## config.mk

```make
export PLATFORM = ihp-sg13g2
export DESIGN_NAME = serial_frame_receiver
export DESIGN_NICKNAME = d
export VERILOG_FILES = /design/src/rtl/serial_frame_receiver.sv
export SDC_FILE = /design/constraint.sdc
export NUM_CORES = 1
export LEC_CHECK = 0
export ABC_AREA = 1
export CORE_MARGIN = 24
export CORE_UTILIZATION = 50
export CTS_CLUSTER_DIAMETER = 40
export CTS_CLUSTER_SIZE = 8
export DETAILED_ROUTE_END_ITERATION = 8
export DONT_BUFFER_PORTS = 1
export HOLD_SLACK_MARGIN = 0.08
export PLACE_DENSITY = 0.68
export SLEW_MARGIN = 40
export SYNTH_ARGS = -nofsm -noshare
export SYNTH_HDL_FRONTEND = slang
export SYNTH_SLANG_ARGS = --single-unit
```

## constraint.sdc

```tcl
create_clock -name clk -period 1.2 [get_ports clk]
set_input_delay 0.18 -clock clk [delete_from_list [all_inputs] [get_ports clk]]
set_output_delay 0.18 -clock clk [all_outputs]
set_load 0.02 [all_outputs]
```

## src/rtl/serial_frame_receiver.sv

```systemverilog
// Serial frame receiver: hunts the bit stream for SYNC_PAT, then shifts in DATA_W payload bits MSB first.
// Optional even-parity bit after the payload is enabled by defining PARITY_CHK_EN.
module serial_frame_receiver #(
    parameter int                SYNC_W   = 4,
    parameter logic [SYNC_W-1:0] SYNC_PAT = 4'b1011,
    parameter int                DATA_W   = 8,
    parameter int                CNT_W    = 8
) (
    input  logic              clk,
    input  logic              reset,
    input  logic              en,
    input  logic              y,
    output logic [DATA_W-1:0] data_out,
    output logic              data_valid,
    output logic              locked,
    output logic [CNT_W-1:0]  frame_cnt,
    output logic              parity_err
);

    // state  | meaning
    // HUNT   | shifting y into sync_sr, waiting for SYNC_PAT after at least SYNC_W bits
    // DATA   | shifting DATA_W payload bits into data_sr
    // PARITY | consuming the even-parity bit (PARITY_CHK_EN builds only)

    localparam int FILL_W = $clog2(SYNC_W + 1);
    localparam int BIT_W  = $clog2(DATA_W + 1);
    localparam logic [FILL_W-1:0] FILL_FULL = FILL_W'(SYNC_W);
    localparam logic [BIT_W-1:0]  BIT_LAST  = BIT_W'(DATA_W - 1);

    typedef enum logic [1:0] {
        HUNT   = 2'd0,
        DATA   = 2'd1,
        PARITY = 2'd2
    } state_t;

    state_t            state;
    logic [SYNC_W-1:0] sync_sr;
    logic [FILL_W-1:0] fill_cnt;
    logic [BIT_W-1:0]  bit_cnt;
    logic [DATA_W-1:0] data_sr;

    logic [SYNC_W-1:0] sync_next;
    logic [FILL_W-1:0] fill_next;
    logic [DATA_W-1:0] data_next;
    logic              sync_hit;

    // The fill count keeps the reset value of sync_sr from ever taking part in a match.
    always_comb begin
        sync_next = {sync_sr[SYNC_W-2:0], y};
        fill_next = (fill_cnt == FILL_FULL) ? fill_cnt : fill_cnt + FILL_W'(1);
        data_next = {data_sr[DATA_W-2:0], y};
        sync_hit  = (sync_next == SYNC_PAT) && (fill_next == FILL_FULL);
    end

`ifndef PARITY_CHK_EN
    assign parity_err = 1'b0;
`endif

    always_ff @(posedge clk) begin
        if (!reset) begin
            state      <= HUNT;
            sync_sr    <= '0;
            fill_cnt   <= '0;
            bit_cnt    <= '0;
            data_sr    <= '0;
            data_out   <= '0;
            data_valid <= 1'b0;
            locked     <= 1'b0;
            frame_cnt  <= '0;
`ifdef PARITY_CHK_EN
            parity_err <= 1'b0;
`endif
        end else begin
            data_valid <= 1'b0;
            if (en) begin
                unique case (state)
                    HUNT: begin
                        sync_sr  <= sync_next;
                        fill_cnt <= fill_next;
                        if (sync_hit) begin
                            state   <= DATA;
                            bit_cnt <= '0;
                            locked  <= 1'b1;
                        end
                    end
                    DATA: begin
                        data_sr <= data_next;
                        bit_cnt <= bit_cnt + BIT_W'(1);
                        if (bit_cnt == BIT_LAST) begin
`ifdef PARITY_CHK_EN
                            state <= PARITY;
`else
                            state      <= HUNT;
                            locked     <= 1'b0;
                            sync_sr    <= '0;
                            fill_cnt   <= '0;
                            data_out   <= data_next;
                            data_valid <= 1'b1;
                            if (frame_cnt != '1)
                                frame_cnt <= frame_cnt + CNT_W'(1);
`endif
                        end
                    end
                    PARITY: begin
                        state <= HUNT;
`ifdef PARITY_CHK_EN
                        // Bad-parity frames are still delivered and counted.
                        locked     <= 1'b0;
                        sync_sr    <= '0;
                        fill_cnt   <= '0;
                        data_out   <= data_sr;
                        data_valid <= 1'b1;
                        parity_err <= ^{data_sr, y};
                        if (frame_cnt != '1)
                            frame_cnt <= frame_cnt + CNT_W'(1);
`endif
                    end
                    default: state <= HUNT;
                endcase
            end
        end
    end

endmodule
```

# After elaboration in Yosys (flattened, before gate mapping)

Cells that the tools add are included.

Flip-flop bits (word level): 37
Input bits: 4
Output and inout bits: 19
Logic and storage cells: 45

Add/subtract/negate cells: 3
Equal/unequal tests: 8
Muxes and demuxes: 14
Reductions and logical operators: 11

Operator list:

| operator              | number |
|---|---|
| $reduce_and A3 Y1     | 5 |
| $pmux W3 S2           | 2 |
| $mux W3               | 3 |
| $add A8 B1 Y8 const B | 1 |
| $ne A8 B8 Y1 const B  | 1 |
| $pmux W4 S2           | 1 |
| $reduce_and A4 Y1     | 2 |
| $eq A3 B3 Y1 const B  | 2 |
| $add A4 B1 Y4 const B | 1 |
| $eq A4 B3 Y1 const B  | 1 |
| $eq A4 B4 Y1 const B  | 1 |
| $mux W2               | 2 |
| $mux W4               | 1 |
| $ne A2 B2 Y1 const B  | 2 |
| $pmux W2 S2           | 1 |
| $add A3 B1 Y3 const B | 1 |
| $mux W1               | 3 |
| $eq A2 B1 Y1 const B  | 1 |
| $logic_not A2 Y1      | 1 |
| $pmux W1 S2           | 1 |
| $reduce_and A2 Y1     | 1 |
| $reduce_bool A2 Y1    | 1 |
| $logic_and A1 B1 Y1   | 1 |

# Longest topological paths before layout

Gate-level depths: netlist of the first run.

Depth in word-level cells: 6
Depth in mapped cells: 10
Gate-level depth less buffers: 10

# Least setup slack after synthesis of the first run

No wires, ideal clock.

Path type: register -> register
Start: register frame_cnt[0]
End: register frame_cnt[0]
Library setup time: 0.120 ns
Arrival time: 0.972 ns
Data required time: 1.080 ns
Slack: 0.108 ns
Stages on the path, launching flop included: 7
Path buffers: 0
Clock period less this slack: 1.092 ns
Cell sequence: dfrbpq_1 nand3_1 nor3_2 nand4_1 nand3_1 nand2_1 nor2_1

Cells in the longest elaborated chain, start to end: 2
Elaborated cells on any way between the ends: 3
Those cells by class: add/sub: 1; eq/ne: 1; reduce/logical: 1

Ends and longest elaborated chain:

| what                                                                  | RTL line | source |
|---|---|---|
| start, declared                                                       | 16       | `output logic [CNT_W-1:0] frame_cnt,` |
| start signal, assigned                                                | 100      | `frame_cnt <= frame_cnt + CNT_W'(1);` |
| parallel branches: the longest is 2 deep, another holds $add A8 B1 Y8 | n/a      |  |

Parallel ways; which one is timed is not known.
A chain may end at the register's enable or synchronous reset.

==> flow_summary.toml, run 1 <==
[status]
status = "complete, but fails checks"
violations = "max-fanout violations"

[drt]
ant_nets = 0
wl_per_cell_um = 22.7
metal3_wirelength_um = 2210
post-route-drc-count = 0
wirelength_um = 5650
vias = 1450
drt-metal2-wl_um = 3170
initialDrtViolationCount = 111
dr_wl_metal4_um = 254
drtPass1Iterations = 4
via_per_inst = 5.82

[grt]
grt_max_degree = 23
grt_pass1_vias = 1395
track_usage_pct = 5.04
grt_overflow_total = 0
grt_pass1_wl_um = 8710
antenna_found_initial = 0

[clocking]
cts-buffers-inserted = 9
clock-sinks = 35
cts_buffer_depth = 2
htreeDepth = 3
clk_latency_ns = 0.23
clk_pin_slew_ns = 0.04
cts_root_buffer = "buf_4"
cts_tree = "done"

[synthesis]
synth.most_common_cell = "dfrbpq_1"
yosys.area.top_type = "dfrbpq_1"
ys_types = 26
ys_ff_latch = 35
synth.area.top_cells = "dfrbpq_1 (57%), a21oi_1 (7.8%), o21ai_1 (6.6%)"
synth_area_um2 = 3010
synth_top_area_share_pct = 57.0
synth_cells = 183
synth_top_cells_by_count = "dfrbpq_1 (35), a21oi_1 (26), inv_1 (23)"
seq_area_frac_synth_pct = 57.0
synthFlopType = "dfrbpq_1"
synth_warnings = 1
synth.avg_cell_area_um2 = 16.4

[layout]
final_util_pct = 65.1
layout-drive-gt1-share_pct = 10.4
diodes = 0
areaGrowthSynthToFinish_pct = 20.2
fin_nets = 250

[setup_path]
crit_path_start_kind = "register"
arrival_ns = 1.20
r2r_slack_ns = 0.1
critPathKind = "register to register"
slowest_stage = "dlygate4sd3_1"
worstReg2RegStart = "locked"
reg2reg_to = "data_sr[0]"
crit_required_ns = 1.30
cpPeakStageDelay_ns = 0.39
cp_top_family = "buffers and inverters"
end_kind = "register"
path_cells = "nand2_1 > buf_1 > o21ai_1 > dlygate4sd3_1 > a21oi_1"
crit_buf_inv = 2
critical_path_depth = 5
reg2reg_depth = 5
crit_fanout = 5

[sta]
clock_skew_ns = 0.00583
max_freq_ghz = 0.908
worst_slew_pin_slew_ns = 0.396
relSlewSlack_pct = 84.2
drv_fanout = 1
hold_ws_ns = 0.0942
period_share_pct = 91.8
maxSlewViolCount = 0
hold_viol_final = 0
fin_crit_ns = 1.10
setup_viol = 0

[power]
p_sw_mw = 0.323
sw_frac_of_total_pct = 14.6
pwr-share-clk_pct = 25.7
p_seq_share_pct = 71.9
p_leak_nw = 131
peakVddDrop_mv = 4.86
combPwrFrac_pct = 2.5
p_int_mw = 1.89
p_per_area_nw_per_um2 = 611

[job]
drv_cap = 0

[placed_design]
dp_hpwl_um = 4070
portBuffers = 0
gp_congestion = 0.496

[floorplan]
fp.coreArea_um2 = 5550
rows = 19
io_pins = 23
dieHeight_um = 126
initial_core_util_pct = 54.2
die_w_um = 126
dieArea_um2 = 15800
taps = 0

[worst_hold_path]
worstHoldStart = "y"
hp-class = "primary input to register"
hold-path-cell-count = 2
min_to = "data_out[0]"
-- final cells by class --
class                   count  area [µm²]
repair buffers             24         261
fillers                   304        1940
flip-flops and latches     35        1720
tie cells                  36         261
clock inverters             5        27.2
inverters                  26         152
clock buffers               9         131
multi-input cells         114        1070
-- cells in the final DEF (no fill, tap or decap), types with 2 or more instances in the layout --
cell,count
buf_4,10
o21ai_1,22
nand2_1,15
inv_2,3
a221oi_1,2
buf_1,15
buf_8,2
inv_1,27
nor2_1,9
dlygate4sd3_1,5
nor3_1,4
nand2_2,3
dfrbpq_1,34
a22oi_1,2
a21oi_1,26
xnor2_1,4
nand3_1,18
nor2_2,3
tiehi,35
-- state kept, by name (all words and copies together), names as in the netlist --
name	count
sync_sr	3
data_valid	1
frame_cnt	8
locked	1
data_sr	7
data_out	8
fill_cnt	3
bit_cnt	4
-- worst max-delay path by stage --
stage / start / endpoint / slack [ns]
6_report: locked / data_sr[0] / 0.1
5_1_grt: bit_cnt[1] / data_out[6] / -0.01
4_1_cts: frame_cnt[1] / frame_cnt[1] / 0.01
3_5_place_dp: bit_cnt[0] / data_out[0] / 0.05
3_3_place_gp: bit_cnt[0] / frame_cnt[5] / 0.09
2_1_floorplan: frame_cnt[0] / frame_cnt[0] / 0.11
-- worst register-to-register path: stages, from the launching register on --
cell and delay, ns:
dfrbpq_1 0.22, nand2_1 0.09, buf_1 0.13, o21ai_1 0.10
dlygate4sd3_1 0.39, a21oi_1 0.04
-- timing repair --
action | 4_1_cts | 5_1_grt
setup endpoints to repair | 0 | 15
hold endpoints to repair | 22 | 19
gates resized for setup | 0 | 5
hold buffers | 4 | 1
setup buffers | 0 | 8
-- per-stage QoR --
step           total power [mW]  setup WS (ns)  instances  area, µm²  setup TNS, ns
5_1_grt                    2.28        -0.0129        249       3610        -0.0156
3_5_place_dp               1.64         0.0523        222       3270              0
4_1_cts                    2.21        0.00996        240       3490              0
2_1_floorplan              1.64          0.108        217       3250              0
6_report                   2.21         0.0986        249       3610              0
3_3_place_gp               1.64         0.0863        222       3270              0
-- power by group through the flow --
stage / clock (mW) / sequential (mW) / combinational (mW)
global route: 0.633 / 1.59 / 0.0613
CTS: 0.580 / 1.59 / 0.0436
floorplan: 0 / 1.61 / 0.0372
finish: 0.567 / 1.59 / 0.0548
detailed placement: 0 / 1.61 / 0.0374
global placement: 0 / 1.61 / 0.0355
-- metal layers --
metal   share of wire, %  track usage (%)  up-vias
Metal4               4.5                0        3
Metal3                39             7.06       55
Metal5              0.16                0        -
Metal1                 -                -      732
Metal2                56             13.9      660
-- kinds of logic (layout without fill, tap and decap cells) --
| kind of cell | count (synthesis) | after routing | share of synthesized area, % |
|---|---|---|---|
| xor+xnor | 5 | 5 | 2.41 |
| buf+inv | 32 | 64 | 7.06 |
| simple gates | 57 | 57 | 16.8 |
| compound gates | 52 | 52 | 16.2 |
| flops | 35 | 35 | 57.0 |
| other cells | 2 | 36 | 0.483 |
Note: power is estimated with default switching activity, not from simulation.
==> run 2: changes to the inputs <==
CORE_UTILIZATION = 45   (was 50)
PLACE_DENSITY = unset   (was 0.68)
==> run 2 against run 1 <==
Net effect:
- the run now ends clean
- global-route usage fell by 0.37 points
- power barely moved
- wire length fell by 2.5%
- sequential power barely moved
- clock power fell by 0.9%
- register-to-register slack got worse by 0.02 ns
- combinational power rose by 8.2%
- largest cell class unchanged
==> flow_summary.toml, run 2 (synthesis gave the netlist of run 1 again) <==
[power]
p_leak_nw = 171
peakVddDrop_mv = 8.48
p_per_area_nw_per_um2 = 612

[setup_path]
end_kind = "register"
critPathKind = "register to register"
arrival_ns = 1.21
startpoint = "bit_cnt[0]"
r2r_slack_ns = 0.08
crit_path_start_kind = "register"
worstReg2RegStart = "bit_cnt[0]"
crit_fanout = 6
crit_required_ns = 1.29

[layout]
fillers = 347
layout-drive-gt1-share_pct = 9.56
diodes = 0
final_cell_mix = "tiehi (35), dfrbpq_1 (34), inv_1 (27)"
fin_nets = 252
top_regs = "data_out x8, frame_cnt x8, data_sr x7"
areaGrowthSynthToFinish_pct = 20.1
final_cells = 251
mostFrequentLayoutCell = "tiehi"

[clocking]
clk_pin_slew_ns = 0.04
clk_latency_ns = 0.22
cts-buffers-inserted = 9
cts_tree = "done"
cts_root_buffer = "buf_4"
clock-sinks = 35
cts_buffer_depth = 2
htreeDepth = 3

[grt]
grt_pass1_wl_um = 8750
grt_pass1_vias = 1379
grt_max_degree = 20
track_usage_pct = 4.67
antenna_found_initial = 0
grt_overflow_total = 0

[sta]
finalSetupTns_ns = 0
clock_skew_ns = 0.00334
maxSlewViolCount = 0
drv_fanout = 0
setup_viol = 0
worst_slew_pin_slew_ns = 0.203
hold_viol_final = 0
period_share_pct = 93.3
relSlewSlack_pct = 91.9
max_freq_ghz = 0.894
hold_ws_ns = 0.0831
fin_crit_ns = 1.12

[floorplan]
initial_core_util_pct = 48.7
dieArea_um2 = 16800
taps = 0
rows = 20
dieHeight_um = 130
die_w_um = 130
io_pins = 23
fp.coreArea_um2 = 6170

[placed_design]
dp_cells = 224
portBuffers = 0
gp_congestion = 0.473
dp_hpwl_um = 3970

[drt]
wl_per_cell_um = 21.9
via_per_inst = 5.51
wirelength_um = 5510
drtPass1Iterations = 4
vias = 1382
dr_wl_metal4_um = 178
metal3_wirelength_um = 2360
ant_nets = 0
initialDrtViolationCount = 92
post-route-drc-count = 0
drt-metal2-wl_um = 2960

[job]
drv_cap = 0

[status]
status = "finished clean"

[worst_hold_path]
worstHoldStart = "y"
hp-class = "primary input to register"
[run 2: cell types whose count changed in the layout (fill, tap and decap cells not counted), sizes merged]
cell,previous run,this run
buf,28,30
[run 2: cell type report]
type                       instances  area [µm²]  share of cell area, %
multi-input combinational        114        1070                   29.5
clock inverter                     5        27.2                  0.754
sequential                        35        1720                   47.5
tie                               36         261                   7.24
inverter                          26         152                   4.22
clock buffer                       9         131                   3.62
timing repair buffer              26         258                   7.14
[run 2: routing by layer]
metal,vias up,part of all wire [%],track usage [%]
Metal5,-,0,0
Metal1,741,-,-
Metal4,0,3.2,0
Metal3,33,43,6.99
Metal2,608,54,12.3
[run 2: timing repair]
item / 4_1_cts / 5_1_grt
gates resized for setup: 1 / 3
setup buffers: 0 / 5
pin swaps: 0 / 2
hold buffers: 4 / 1
cloned: 0 / 0
setup endpoints to repair: 3 / 11
hold endpoints to repair: 20 / 1
[run 2: per-stage QoR]
| stage | area, µm² | total power [mW] | setup WS [ns] | util [%] |
|---|---|---|---|---|
| floorplan | 3250 | 1.64 | 0.108 | - |
| global placement | 3290 | 1.64 | 0.0559 | 53.3 |
| detailed placement | 3290 | 1.64 | 0.0152 | 53.3 |
| CTS | 3520 | 2.22 | 0.0190 | 57.0 |
| global route | 3610 | 2.29 | -0.0175 | 58.5 |
| finish | 3610 | 2.21 | 0.0810 | 58.5 |
[run 2: final timing paths]
path | cells past startpoint | endpoint
worst max-delay path | 10 | data_out[6]
worst min register to register | 2 | bit_cnt[1]
worst min-delay path | 2 | data_out[0]
worst max register to register | 10 | data_out[6]
[run 2: critical path: stages (launching register included)]
cell and delay (ns):
dfrbpq_2 0.21, nand2_2 0.06, inv_2 0.04, nand2_2 0.06, nor2_2 0.08, inv_2 0.06, nor2_2 0.09, buf_1 0.10
buf_1 0.15, o21ai_1 0.09, a21oi_1 0.08
[run 2: power by group]
group	switching, mW	total (mW)	internal (mW)
Combinational	0.0412	0.0593	0.0181
Clock	0.275	0.562	0.287
Sequential	0.00326	1.59	1.58
